This design was run with a modified .lib file in place of the original IHP SG13G2 PDK's. Gate delays, capacitances and power were changed (see the excerpt below), so these are not the results of the original IHP SG13G2. The PDK's .lef, .gds and wire RC files are unchanged.

<file path="src/rtl/raster_sync_pkg.sv">
// Shared types and constants for the raster timing generator.
package raster_sync_pkg;

  localparam int unsigned COORD_W = 11;
  localparam int unsigned RGB_W   = 24;
  localparam int unsigned N_BARS  = 8;

  typedef logic [COORD_W-1:0] coord_t;

  typedef enum logic [1:0] {
    REG_ACTIVE = 2'd0,
    REG_FRONT  = 2'd1,
    REG_SYNC   = 2'd2,
    REG_BACK   = 2'd3
  } region_t;

  // Bar colours, index 0 (left) is white, index 7 (right) is black.
  localparam logic [N_BARS-1:0][RGB_W-1:0] BAR_RGB = {
    24'h000000, 24'h0000FF, 24'hFF0000, 24'hFF00FF,
    24'h00FF00, 24'h00FFFF, 24'hFFFF00, 24'hFFFFFF
  };

endpackage

</file>
<file path="src/rtl/raster_axis.sv">
// One raster axis: position counter plus ACTIVE->FRONT->SYNC->BACK region FSM.
module raster_axis
  import raster_sync_pkg::*;
#(
  parameter int unsigned ACTIVE = 1280,
  parameter int unsigned FP     = 110,
  parameter int unsigned SYNC   = 40,
  parameter int unsigned BP     = 220,
  parameter bit          POL    = 1'b1
) (
  input  logic    clk,
  input  logic    reset,
  input  logic    step,
  output coord_t  cnt,
  output region_t region,
  output logic    sync,
  output logic    wrap
);

  localparam int unsigned TOTAL = ACTIVE + FP + SYNC + BP;

  coord_t  rcnt;
  coord_t  rcnt_nxt;
  coord_t  cnt_nxt;
  coord_t  last_c;
  region_t region_nxt;

  assign wrap = step && (cnt == COORD_W'(TOTAL - 1));
  assign sync = (region == REG_SYNC) ? POL : ~POL;

  always_ff @(posedge clk or posedge reset) begin
    if (reset) begin
      cnt    <= '0;
      rcnt   <= '0;
      region <= REG_ACTIVE;
    end else begin
      cnt    <= cnt_nxt;
      rcnt   <= rcnt_nxt;
      region <= region_nxt;
    end
  end

  // Region length lookup and next-state on each step.
  always_comb begin
    region_nxt = region;
    rcnt_nxt   = rcnt;
    cnt_nxt    = cnt;
    last_c     = COORD_W'(ACTIVE - 1);
    case (region)
      REG_ACTIVE: last_c = COORD_W'(ACTIVE - 1);
      REG_FRONT:  last_c = COORD_W'(FP - 1);
      REG_SYNC:   last_c = COORD_W'(SYNC - 1);
      REG_BACK:   last_c = COORD_W'(BP - 1);
      default:    last_c = COORD_W'(ACTIVE - 1);
    endcase
    if (step) begin
      cnt_nxt = wrap ? '0 : cnt + COORD_W'(1);
      if (rcnt == last_c) begin
        rcnt_nxt = '0;
        case (region)
          REG_ACTIVE: region_nxt = REG_FRONT;
          REG_FRONT:  region_nxt = REG_SYNC;
          REG_SYNC:   region_nxt = REG_BACK;
          REG_BACK:   region_nxt = REG_ACTIVE;
          default:    region_nxt = REG_ACTIVE;
        endcase
      end else begin
        rcnt_nxt = rcnt + COORD_W'(1);
      end
    end
  end

endmodule

</file>
<file path="src/rtl/raster_sync_gen.sv">
// Raster timing generator: hsync/vsync/de and active pixel coordinate, one pixel per enable.
// Define RASTER_TESTPAT_EN to add the rgb colour-bar test pattern output.
module raster_sync_gen
  import raster_sync_pkg::*;
#(
  parameter int unsigned H_ACTIVE = 1280,
  parameter int unsigned H_FP     = 110,
  parameter int unsigned H_SYNC   = 40,
  parameter int unsigned H_BP     = 220,
  parameter bit          HS_POL   = 1'b1,
  parameter int unsigned V_ACTIVE = 720,
  parameter int unsigned V_FP     = 5,
  parameter int unsigned V_SYNC   = 5,
  parameter int unsigned V_BP     = 20,
  parameter bit          VS_POL   = 1'b1
) (
  input  logic              pixelClk,
  input  logic              reset,
  input  logic              enable,
  output logic              hsync,
  output logic              vsync,
  output logic              de,
  output coord_t            x,
  output coord_t            y,
  output logic              lineStart,
  output logic              frameStart
`ifdef RASTER_TESTPAT_EN
  ,
  output logic [RGB_W-1:0]  rgb
`endif
);

  coord_t  h_cnt;
  coord_t  v_cnt;
  region_t h_region;
  region_t v_region;
  logic    h_sync;
  logic    v_sync;
  logic    h_wrap;
  logic    unused_v_wrap;
  logic    active_c;

  raster_axis #(
    .ACTIVE (H_ACTIVE),
    .FP     (H_FP),
    .SYNC   (H_SYNC),
    .BP     (H_BP),
    .POL    (HS_POL)
  ) u_h_axis (
    .clk    (pixelClk),
    .reset  (reset),
    .step   (enable),
    .cnt    (h_cnt),
    .region (h_region),
    .sync   (h_sync),
    .wrap   (h_wrap)
  );

  raster_axis #(
    .ACTIVE (V_ACTIVE),
    .FP     (V_FP),
    .SYNC   (V_SYNC),
    .BP     (V_BP),
    .POL    (VS_POL)
  ) u_v_axis (
    .clk    (pixelClk),
    .reset  (reset),
    .step   (enable && h_wrap),
    .cnt    (v_cnt),
    .region (v_region),
    .sync   (v_sync),
    .wrap   (unused_v_wrap)
  );

  assign active_c = (h_region == REG_ACTIVE) && (v_region == REG_ACTIVE);

  // Outputs follow the counters by one enabled cycle; pulses clear when stalled.
  always_ff @(posedge pixelClk or posedge reset) begin
    if (reset) begin
      hsync      <= ~HS_POL;
      vsync      <= ~VS_POL;
      de         <= 1'b0;
      x          <= '0;
      y          <= '0;
      lineStart  <= 1'b0;
      frameStart <= 1'b0;
    end else if (enable) begin
      hsync      <= h_sync;
      vsync      <= v_sync;
      de         <= active_c;
      x          <= active_c ? h_cnt : '0;
      y          <= active_c ? v_cnt : '0;
      lineStart  <= active_c && (h_cnt == '0);
      frameStart <= active_c && (h_cnt == '0) && (v_cnt == '0);
    end else begin
      lineStart  <= 1'b0;
      frameStart <= 1'b0;
    end
  end

`ifdef RASTER_TESTPAT_EN
  logic [2:0] bar_idx_c;

  assign bar_idx_c = 3'((32'(h_cnt) * 32'(N_BARS)) / H_ACTIVE);

  always_ff @(posedge pixelClk or posedge reset) begin
    if (reset) begin
      rgb <= '0;
    end else if (enable) begin
      rgb <= active_c ? BAR_RGB[bar_idx_c] : '0;
    end
  end
`endif

endmodule

</file>
<file path="config.mk">
export PLATFORM = ihp-sg13g2
export DESIGN_NAME = raster_sync_gen
export DESIGN_NICKNAME = d
export VERILOG_FILES = /design/src/rtl/raster_sync_pkg.sv /design/src/rtl/raster_axis.sv /design/src/rtl/raster_sync_gen.sv
export SDC_FILE = /design/constraint.sdc
export NUM_CORES = 1
export LEC_CHECK = 0
export ABC_AREA = 1
export BUFFER_PORTS_ARGS = -buffer_cell sg13g2_buf_2
export CAP_MARGIN = 20
export CORE_MARGIN = 17
export CORE_UTILIZATION = 36
export DETAILED_ROUTE_END_ITERATION = 8
export GPL_TIMING_DRIVEN = 0
export LIB_FILES = /design/modified/sg13g2_stdcell_typ_1p20V_25C.lib
export PLACE_DENSITY = 0.54
export SYNTH_ARGS = -nofsm -noshare
export SYNTH_HDL_FRONTEND = slang
export SYNTH_HIERARCHICAL = 1
export SYNTH_SLANG_ARGS = --single-unit
</file>
<file path="constraint.sdc">
create_clock -name pixelClk -period 2.6 [get_ports pixelClk]
set_clock_uncertainty 0.15 [all_clocks]
set_input_delay 0.52 -clock pixelClk [delete_from_list [all_inputs] [get_ports pixelClk]]
set_output_delay 0.52 -clock pixelClk [all_outputs]
set_load 0.01 [all_outputs]
</file>
<file path="ihp-sg13g2_excerpts/config.mk">
# Excerpt of ihp-sg13g2/config.mk
# A value set with ?= is a default, which the design's own settings replace.
export DONT_USE_CELLS += \
sg13g2_lgcp_1 \
sg13g2_sighold \
sg13g2_slgcp_1 \
sg13g2_dfrbp_2
export CORE_MARGIN ?= 17.5
export PLACE_DENSITY ?= 0.65
export MIN_ROUTING_LAYER    ?= Metal2
export MAX_ROUTING_LAYER    ?= Metal5
</file>
<file path="ihp-sg13g2_excerpts/tech.lef">
# Excerpt of ihp-sg13g2/lef/sg13g2_tech.lef
LAYER Metal2
  TYPE ROUTING ;
  DIRECTION VERTICAL ;
  PITCH 0.48 ;
  WIDTH 0.20 ;
END Metal2
LAYER Metal3
  TYPE ROUTING ;
  DIRECTION HORIZONTAL ;
  PITCH 0.42 ;
  WIDTH 0.20 ;
END Metal3
LAYER Metal4
  TYPE ROUTING ;
  DIRECTION VERTICAL ;
  PITCH 0.48 ;
  WIDTH 0.20 ;
END Metal4
LAYER Metal5
  TYPE ROUTING ;
  DIRECTION HORIZONTAL ;
  PITCH 0.42 ;
  WIDTH 0.20 ;
END Metal5
# Excerpt of ihp-sg13g2/lef/sg13g2_stdcell.lef
SITE CoreSite
  CLASS CORE ;
  SIZE 0.48 BY 3.78 ;
END CoreSite
</file>
<file path="ihp-sg13g2_excerpts/setRC.tcl">
# Excerpt of ihp-sg13g2/setRC.tcl
# kohm/um and pF/um, for estimates until the routed wires are extracted.
set_layer_rc -layer Metal2 -resistance 2.53519E-03 -capacitance 1.69121E-04
set_layer_rc -layer Metal3 -resistance 1.54329E-03 -capacitance 1.82832E-04
set_layer_rc -layer Metal4 -resistance 6.31424E-04 -capacitance 1.66454E-04
set_layer_rc -layer Metal5 -resistance 6.84051E-04 -capacitance 8.57431E-05
set_wire_rc -signal -resistance 2.07259E-03 -capacitance 1.73072E-04
set_wire_rc -clock -resistance 2.48603E-03 -capacitance 1.44812E-04
</file>
<file path="ihp-sg13g2_excerpts/modified/cells.lib">
/* modified .lib (not the original values) */
/* An excerpt, not the whole library; the values are the modified ones that the flow read. It holds,
   for a selection of cell families, the type with the most instances after synthesis. It also
   covers part of the worst setup path after synthesis. Some of that path's arcs have their delay
   table, with only the index points near the path's slews and loads. The other tables are samples,
   cut to their first index points. Everything else is left out. */
/* /design/modified/sg13g2_stdcell_typ_1p20V_25C.lib (modified) */
library (sg13g2_stdcell_typ_1p20V_25C) {
  delay_model : table_lookup;
  capacitive_load_unit (1,pf);
  leakage_power_unit : "1pW";
  time_unit : "1ns";
  voltage_unit : "1V";
  nom_voltage : 1.2;
  power_lut_template (POWER_7x7ds1) {
    variable_1 : input_transition_time;
    variable_2 : total_output_net_capacitance;
  }
  lu_table_template (TIMING_DELAY_7x7ds1) {
    variable_1 : input_net_transition;
    variable_2 : total_output_net_capacitance;
  }
  power_lut_template (passive_POWER_7x1ds1) {
    variable_1 : input_transition_time;
  }
  cell (sg13g2_a21oi_1) {
    area : 9.072;
    cell_leakage_power : 159.123;
    pin (Y) {
      direction : "output";
      function : "!((A1*A2)+B1)";
      timing () {
        related_pin : "A1";
        timing_sense : negative_unate;
        timing_type : combinational;
        cell_rise (TIMING_DELAY_7x7ds1) {
          index_1 ("0.0186, 0.0966");
          index_2 ("0.001, 0.0234");
          values ( \
            "0.0333062, 0.126879", \
            "0.0515799, 0.149925" \
          );
        }
      }
    }
    pin (A1) {
      direction : "input";
      capacitance : 0.00415921;
    }
    pin (A2) {
      direction : "input";
      capacitance : 0.0042083;
    }
    pin (B1) {
      direction : "input";
      capacitance : 0.00397204;
    }
  }
  cell (sg13g2_and3_1) {
    area : 12.7008;
    cell_leakage_power : 181.861;
    pin (X) {
      direction : "output";
      function : "(A*B*C)";
      timing () {
        related_pin : "A";
        timing_sense : positive_unate;
        timing_type : combinational;
        cell_rise (TIMING_DELAY_7x7ds1) {
          index_1 ("0.0186, 0.0966, 0.174");
          index_2 ("0.001, 0.0234, 0.039");
          values ( \
            "0.0899004, 0.165508, 0.209471", \
            "0.1217, 0.197818, 0.242069", \
            "0.144849, 0.222502, 0.266775" \
          );
        }
      }
    }
    pin (A) {
      direction : "input";
      capacitance : 0.00324572;
    }
    pin (B) {
      direction : "input";
      capacitance : 0.00321844;
    }
    pin (C) {
      direction : "input";
      capacitance : 0.00322877;
    }
  }
  cell (sg13g2_buf_16) {
    area : 45.36;
    pin (X) {
      direction : "output";
      function : "A";
      timing () {
        related_pin : "A";
        timing_sense : positive_unate;
        timing_type : combinational;
        cell_rise (TIMING_DELAY_7x7ds1) {
          index_1 ("0.0186, 0.0966, 0.174");
          index_2 ("0.001, 0.3744, 0.624");
          values ( \
            "0.0436563, 0.101355, 0.135722", \
            "0.0730158, 0.131645, 0.16594", \
            "0.0920603, 0.152262, 0.186405" \
          );
        }
      }
    }
    pin (A) {
      direction : "input";
      capacitance : 0.0179024;
    }
  }
  cell (sg13g2_buf_8) {
    area : 23.5872;
    cell_leakage_power : 921.278;
    pin (X) {
      direction : "output";
      function : "A";
    }
    pin (A) {
      direction : "input";
      capacitance : 0.00899407;
    }
  }
  cell (sg13g2_dfrbpq_1) {
    area : 48.9888;
    cell_leakage_power : 561.568;
    pin (Q) {
      direction : "output";
      function : "IQ";
      timing () {
        related_pin : "CLK";
        timing_sense : non_unate;
        timing_type : rising_edge;
        cell_rise (TIMING_DELAY_7x7ds1) {
          index_1 ("0.0186, 0.0966");
          index_2 ("0.001, 0.0234, 0.039");
          values ( \
            "0.112545, 0.15952, 0.190708", \
            "0.139596, 0.186985, 0.218256" \
          );
        }
      }
    }
    pin (CLK) {
      direction : "input";
      capacitance : 0.00252041;
      internal_power () {
        rise_power (passive_POWER_7x1ds1) {
          index_1 ("0.0186, 0.0966, 0.174");
          values ( \
            "0.013698, 0.013219, 0.0132518" \
          );
        }
      }
    }
    pin (D) {
      direction : "input";
      capacitance : 0.00129185;
    }
    pin (RESET_B) {
      direction : "input";
      capacitance : 0.00462886;
    }
    ff (IQ,IQN) {
      clear : "RESET_B'";
      clocked_on : "CLK";
      next_state : "D";
    }
  }
  cell (sg13g2_inv_1) {
    area : 5.4432;
    cell_leakage_power : 42.8422;
    pin (Y) {
      direction : "output";
      function : "!(A)";
      internal_power () {
        related_pin : "A";
        rise_power (POWER_7x7ds1) {
          index_1 ("0.0186, 0.0966, 0.174");
          index_2 ("0.001, 0.0234");
          values ( \
            "0.00192833, 0.00247971", \
            "0.00192776, 0.00217278", \
            "0.00216078, 0.00210204" \
          );
        }
      }
    }
    pin (A) {
      direction : "input";
      capacitance : 0.0031542;
    }
  }
  cell (sg13g2_inv_8) {
    area : 18.144;
    pin (Y) {
      direction : "output";
      function : "!(A)";
      timing () {
        related_pin : "A";
        timing_sense : negative_unate;
        timing_type : combinational;
        cell_fall (TIMING_DELAY_7x7ds1) {
          index_1 ("0.0186, 0.0966, 0.174");
          index_2 ("0.001, 0.1872");
          values ( \
            "0.0103591, 0.0470044", \
            "0.0202051, 0.0766259", \
            "0.0251678, 0.0986908" \
          );
        }
      }
    }
    pin (A) {
      direction : "input";
      capacitance : 0.0246958;
    }
  }
  cell (sg13g2_mux2_1) {
    area : 18.144;
    cell_leakage_power : 182.291;
    pin (X) {
      direction : "output";
      function : "(!S*A0)+(S*A1)";
      timing () {
        related_pin : "A0";
        timing_sense : positive_unate;
        timing_type : combinational;
        cell_rise (TIMING_DELAY_7x7ds1) {
          index_1 ("0.0186, 0.0966");
          index_2 ("0.001, 0.0234, 0.039");
          values ( \
            "0.06221, 0.117818, 0.152772", \
            "0.0901744, 0.146045, 0.181074" \
          );
        }
      }
    }
    pin (A0) {
      direction : "input";
      capacitance : 0.0035313;
    }
    pin (A1) {
      direction : "input";
      capacitance : 0.00366345;
    }
    pin (S) {
      direction : "input";
      capacitance : 0.00641389;
    }
  }
  cell (sg13g2_nand2_1) {
    area : 7.2576;
    cell_leakage_power : 105.619;
    pin (Y) {
      direction : "output";
      function : "!(A*B)";
    }
    pin (A) {
      direction : "input";
      capacitance : 0.00386715;
    }
    pin (B) {
      direction : "input";
      capacitance : 0.00399068;
    }
  }
  cell (sg13g2_nand4_1) {
    area : 10.8864;
    pin (Y) {
      direction : "output";
      function : "!(A*B*C*D)";
      timing () {
        related_pin : "C";
        timing_sense : negative_unate;
        timing_type : combinational;
        cell_fall (TIMING_DELAY_7x7ds1) {
          index_1 ("0.0186, 0.0966");
          index_2 ("0.001, 0.0234");
          values ( \
            "0.0704788, 0.228831", \
            "0.0933076, 0.255521" \
          );
        }
      }
    }
    pin (A) {
      direction : "input";
      capacitance : 0.00384718;
    }
    pin (B) {
      direction : "input";
      capacitance : 0.00403386;
    }
    pin (C) {
      direction : "input";
      capacitance : 0.00405895;
    }
    pin (D) {
      direction : "input";
      capacitance : 0.00401912;
    }
  }
  cell (sg13g2_nor2_1) {
    area : 7.2576;
    cell_leakage_power : 99.5082;
    pin (Y) {
      direction : "output";
      function : "!(A+B)";
      internal_power () {
        related_pin : "B";
        rise_power (POWER_7x7ds1) {
          index_1 ("0.0186, 0.0966");
          index_2 ("0.001, 0.0234, 0.039");
          values ( \
            "0.00171762, 0.00203889, 0.00204082", \
            "0.00165348, 0.00184412, 0.00187143" \
          );
        }
      }
    }
    pin (A) {
      direction : "input";
      capacitance : 0.00352719;
    }
    pin (B) {
      direction : "input";
      capacitance : 0.00338611;
    }
  }
  cell (sg13g2_nor3_2) {
    area : 16.3296;
    pin (Y) {
      direction : "output";
      function : "!(A+B+C)";
      timing () {
        related_pin : "C";
        timing_sense : negative_unate;
        timing_type : combinational;
        cell_rise (TIMING_DELAY_7x7ds1) {
          index_1 ("0.0186, 0.0966");
          index_2 ("0.001, 0.0468");
          values ( \
            "0.0296307, 0.162257", \
            "0.0444975, 0.181017" \
          );
        }
      }
    }
    pin (A) {
      direction : "input";
      capacitance : 0.00668124;
    }
    pin (B) {
      direction : "input";
      capacitance : 0.00667209;
    }
    pin (C) {
      direction : "input";
      capacitance : 0.00646335;
    }
  }
  cell (sg13g2_xnor2_1) {
    area : 14.5152;
    cell_leakage_power : 134.389;
    pin (Y) {
      direction : "output";
      function : "!(A^B)";
      timing () {
        related_pin : "A";
        timing_sense : non_unate;
        timing_type : combinational;
        cell_rise (TIMING_DELAY_7x7ds1) {
          index_1 ("0.0186, 0.0966");
          index_2 ("0.001, 0.0234, 0.039");
          values ( \
            "0.0359014, 0.123034, 0.182389", \
            "0.0540789, 0.144265, 0.20386" \
          );
        }
      }
    }
    pin (A) {
      direction : "input";
      capacitance : 0.00601532;
    }
    pin (B) {
      direction : "input";
      capacitance : 0.00544449;
    }
  }
}
</file>
(results with the modified .lib)
# ---- The excerpt's cells in the synthesized netlist
# cell_type n total_area_um2
set synth_cells_by_type {}
lappend synth_cells_by_type {inv_1 103 560.6}
lappend synth_cells_by_type {dfrbpq_1 75 3674.2}
lappend synth_cells_by_type {nor2_1 67 486.3}
lappend synth_cells_by_type {nand2_1 37 268.5}
lappend synth_cells_by_type {nor3_2 29 473.6}
lappend synth_cells_by_type {a21oi_1 18 163.3}
lappend synth_cells_by_type {xnor2_1 12 174.2}
lappend synth_cells_by_type {buf_8 7 165.1}
lappend synth_cells_by_type {nand4_1 3 32.7}
lappend synth_cells_by_type {mux2_1 2 36.3}
lappend synth_cells_by_type {and3_1 2 25.4}
lappend synth_cells_by_type {buf_16 1 45.4}
lappend synth_cells_by_type {inv_8 1 18.1}
lappend synth_cells_by_type {{types not in the excerpt (17)} 120 1184.7}
lappend synth_cells_by_type {{all cells} 477 7308.3}

# ---- Slew, load and delay along the worst setup path after synthesis
# Ideal clock, no wire load.
dict set report synth_path_start {
  path_kind {in2reg}
  port_arrival_ns 0.5200
}
# cell_type arc edges in_slew_ns fanout output_load_pF arc_delay_ns out_arrival_ns
set synth_path_arcs {}
lappend synth_path_arcs {nand4_1 {C to Y} {rise to fall} 0.0000 1 0.0063 0.1020 0.6220}
lappend synth_path_arcs {nor3_2 {C to Y} {fall to rise} 0.0959 7 0.0234 0.1110 0.7330}
lappend synth_path_arcs {nor2b_1 {B_N to Y} {rise to rise} 0.1191 1 0.0182 0.1362 0.8692}
lappend synth_path_arcs {buf_16 {A to X} {rise to rise} 0.1067 8 0.0582 0.0845 0.9537}
lappend synth_path_arcs {inv_8 {A to Y} {rise to fall} 0.0251 7 0.0314 0.0174 0.9711}
lappend synth_path_arcs {nor3_2 {A to Y} {fall to rise} 0.0126 5 0.0233 0.1072 1.0783}
lappend synth_path_arcs {nand2_2 {A to Y} {rise to fall} 0.1150 3 0.0127 0.0746 1.1529}
lappend synth_path_arcs {nor3_2 {C to Y} {fall to rise} 0.0578 3 0.0133 0.0732 1.2261}
lappend synth_path_arcs {inv_2 {A to Y} {rise to fall} 0.0786 2 0.0096 0.0290 1.2551}
lappend synth_path_arcs {nor3_2 {C to Y} {fall to rise} 0.0201 2 0.0070 0.0472 1.3023}
lappend synth_path_arcs {nor2_1 {B to Y} {rise to fall} 0.0527 1 0.0063 0.0294 1.3317}
lappend synth_path_arcs {nor3_2 {C to Y} {fall to rise} 0.0240 1 0.0013 0.0315 1.3632}
dict set report synth_path_end {
  t_arrival_ns 1.3632
  t_required_ns 2.3643
  setup_slack_ns 1.0012
}

(results with the modified .lib)
==> results.toml <==
[sta]
rsz0062_at_grt = "no"
fanout_violations = 1
fin_crit_ns = 1.87
setup_tns_ns = 0
tightestPinTransition_ns = 0.229
finalWorstSetupSlack_ns = 0.729
slew_headroom_pct = 90.9
period_share_pct = 72.0
max_freq_mhz = 534
hold_viol_final = 0
drv_slew = 0
finalSetupViolations = 0

[floorplanning]
tapCellCount = 0
die_h_um = 176
dieArea_um2 = 31100
core_um2 = 19900
die_x_um = 176
start_util_pct = 36.8
ios = 30
rows = 37

[clocking]
clk_latency_ns = 0.23
cts_setup_buffers = 0
clk_pin_slew_ns = 0.02
ctsResizeCount = 0
cts.sinks = 75
clockBufferDepth = 2
tritoncts = "built"
cts_made_buffers = 17
hold_buffers = 0
clock-root-buffer = "buf_8"
cts_htree_levels = 4

[grt]
grtUsageTotal_pct = 5.38
grt_pass1_wl_um = 19200
grt_max_degree = 17
grt_pass1_vias = 3172
overflow = 0
antenna_found_initial = 0

[yosys]
synth_comb_area_leader = "simple AND/OR/NAND/NOR gates"
synth_mux_area_share_pct = 0.497
synthesis.area_um2 = 7310
synth_compound_area_share_pct = 2.71
synth-seq-cells = 75
synthCells = 477
synth_cell_types = 30
synth-xor-area-share_pct = 3.38
synthSimpleGateAreaFrac_pct = 31.8
postSynthAreaPerCell_um2 = 15.3
synth.yosys.seq_area_share_pct = 50.3
ys_warn_count = 5
syn-num-nets = 480

[detailed_routing]
firstDrtPassIters = 6
dr_wl_metal4_um = 135
metal3WireLength_um = 5190
maxUsedRoutingLayer = "Metal4"
routed_wl_um = 11500
postRouteAntennaNets = 0
drtIter0Drc = 191
wl_per_cell_um = 20.9
viasPerCell = 5.60
num_vias = 3075
wl_metal2_um = 6170
remaining_drc_errors = 0

[worst_setup_path]
r2r_start = "u_h_axis/cnt[0]$_DFFE_PP0P_"
critPathMostFrequentCell = "nor3_2"
r2r-end = "u_v_axis/cnt[9]$_DFFE_PP0P_"
setup.worst_path.start = "enable"
r2r_slack_ns = 1.14
worst-path-max-fanout = 8
r2r_cells = 12
max_stage_delay_ns = 0.20
critPathKind = "primary input to flop"
worstPathRequired_ns = 2.58
setup.worst_path.start_class = "primary input"
cp_cell_sequence = "buf_2 > buf_1 > inv_1 > buf_8 > buf_1 > buf_8 > nor2b_1 > buf_16 > inv_8 > nor3_2 > nand2_2 > nor3_2 > inv_2 > nor3_2 > nor2_1 > nor3_2"
timing.critical_path.to = "u_v_axis/cnt[9]$_DFFE_PP0P_"
arrival_ns = 1.85
end_kind = "flop"
crit_path_top_delay_cell = "buf_1"

[hold_path]
min-delay-start = "u_h_axis/rcnt[0]$_DFFE_PP0P_"
hold_class = "flop to flop"

[place]
routabilityCongestion = 0.452
pre_cts_ws_ns = 0.490
io_buffers = 29
dp_hpwl_um = 8800

[job]
maxCapViolations = 0

[run_status]
outcome = "finished, violations left"
violations = "fanout limit"

[final_layout]
area_delta_synth_final_pct = 16.6
drive_gt1_share_pct = 19.9
antenna_cells = 0
fillers = 1207
nets = 549

[power_and_ir_drop]
power_mw = 4.41
peakVddDrop_v = 0.0120
cellPowerDensity_nw_per_um2 = 518
power.leakage_nw = 571
==> per-stage QoR <==
stage               utilization [%]  cells  hold WS, ns  area [um^2]
finish                         42.9    549       0.0441         8520
global route                   42.9    549       0.0606         8520
CTS                            42.9    549       0.0469         8520
detailed placement             38.9    527       0.0430         7720
global placement               38.1    506       0.0417         7570
floorplan                         -    477       0.0315         7310
==> worst min path at each step <==
stage | end | slack (ns) | depth (start not counted)
2_1_floorplan | u_h_axis/rcnt[0]$_DFFE_PP0P_ | 0.03 | 1
3_3_place_gp | u_h_axis/rcnt[0]$_DFFE_PP0P_ | 0.04 | 1
3_5_place_dp | u_h_axis/rcnt[0]$_DFFE_PP0P_ | 0.04 | 1
4_1_cts | u_h_axis/rcnt[0]$_DFFE_PP0P_ | 0.05 | 1
5_1_grt | u_h_axis/rcnt[0]$_DFFE_PP0P_ | 0.06 | 1
6_report | u_h_axis/rcnt[0]$_DFFE_PP0P_ | 0.04 | 1
==> flip-flops by register name (all words and copies together) (netlist names) <==
| signal | flops |
|---|---|
| u_v_axis/cnt | 11 |
| u_h_axis/rcnt | 11 |
| x | 11 |
| u_h_axis/cnt | 11 |
| u_v_axis/rcnt | 11 |
| u_h_axis/region | 2 |
| de | 1 |
| y | 11 |
| vsync | 1 |
| lineStart | 1 |
| hsync | 1 |
| frameStart | 1 |
| u_v_axis/region | 2 |
==> where the power goes <==
group / switching (mW) / internal (mW)
combinational: 0.224 / 0.144
clock: 0.380 / 1.40
sequential: 0.112 / 2.15
total: 0.716 / 3.69
==> worst max-delay path: cells and delay by family <==
family	cells	cell delay, ns
AND/OR/NAND/NOR	7	0.51
buffers and inverters	9	0.83
==> cell usage in the layout, fill, tap and decap left out, drive strengths merged <==
cell type,instances
inv,107
buf,81
dfrbpq,75
nor2,73
nor3,73
nand2,44
nor2b,34
a21oi,18
xnor2,12
nor4,8
nand3,6
xor2,5
nand4,3
mux2,2
a22oi,2
and3,2
and2,1
nand2b,1
nand3b,1
a21o,1
==> Yosys cell counts <==
| cell | n | area [um^2] |
|---|---|---|
| nor2_2 | 6 | 65.3 |
| buf_8 | 7 | 165 |
| a21o_1 | 1 | 12.7 |
| inv_2 | 1 | 7.26 |
| xnor2_1 | 12 | 174 |
| a22oi_1 | 2 | 21.7 |
| nor3_1 | 44 | 399 |
| xor2_1 | 5 | 72.6 |
| and2_1 | 1 | 9.07 |
| nand2b_1 | 1 | 9.07 |
| nor2b_2 | 2 | 25.4 |
| nor2_1 | 67 | 486 |
| buf_2 | 1 | 9.07 |
| inv_8 | 1 | 18.1 |
| nand4_1 | 3 | 32.7 |
| mux2_1 | 2 | 36.3 |
| nor3_2 | 29 | 474 |
| nor4_1 | 7 | 76.2 |
| nand3b_1 | 1 | 12.7 |
| buf_16 | 1 | 45.4 |
| and3_1 | 2 | 25.4 |
| inv_1 | 103 | 561 |
| nand2_1 | 37 | 269 |
| dfrbpq_1 | 75 | 3670 |
| nand2_2 | 7 | 76.2 |
| inv_4 | 2 | 21.8 |
| nand3_1 | 6 | 54.4 |
| a21oi_1 | 18 | 163 |
| nor4_2 | 1 | 21.8 |
| nor2b_1 | 32 | 290 |
==> layer usage <==
| metal | up-vias | GRT usage (%) |
|---|---|---|
| Metal5 | - | 0 |
| Metal4 | 0 | 0 |
| Metal3 | 36 | 8.77 |
| Metal2 | 1363 | 13.2 |
| Metal1 | 1676 | - |
==> cell families after synthesis <==
| kind of cell | Yosys count |
|---|---|
| compound gates | 21 |
| simple gates | 246 |
| mux | 2 |
| flops | 75 |
| xor+xnor | 17 |
| buf+inv | 116 |
==> area by class of cell <==
type	instances	area, um^2	area share [%]
plain buffers	9	220	2.58
clock buffers	22	795	9.33
inverters	107	608	7.14
multi-input cells	286	2810	32.9
flip-flops and latches	75	3670	43.1
repair buffers	50	415	4.88
Power figures use the tool's default switching activity.
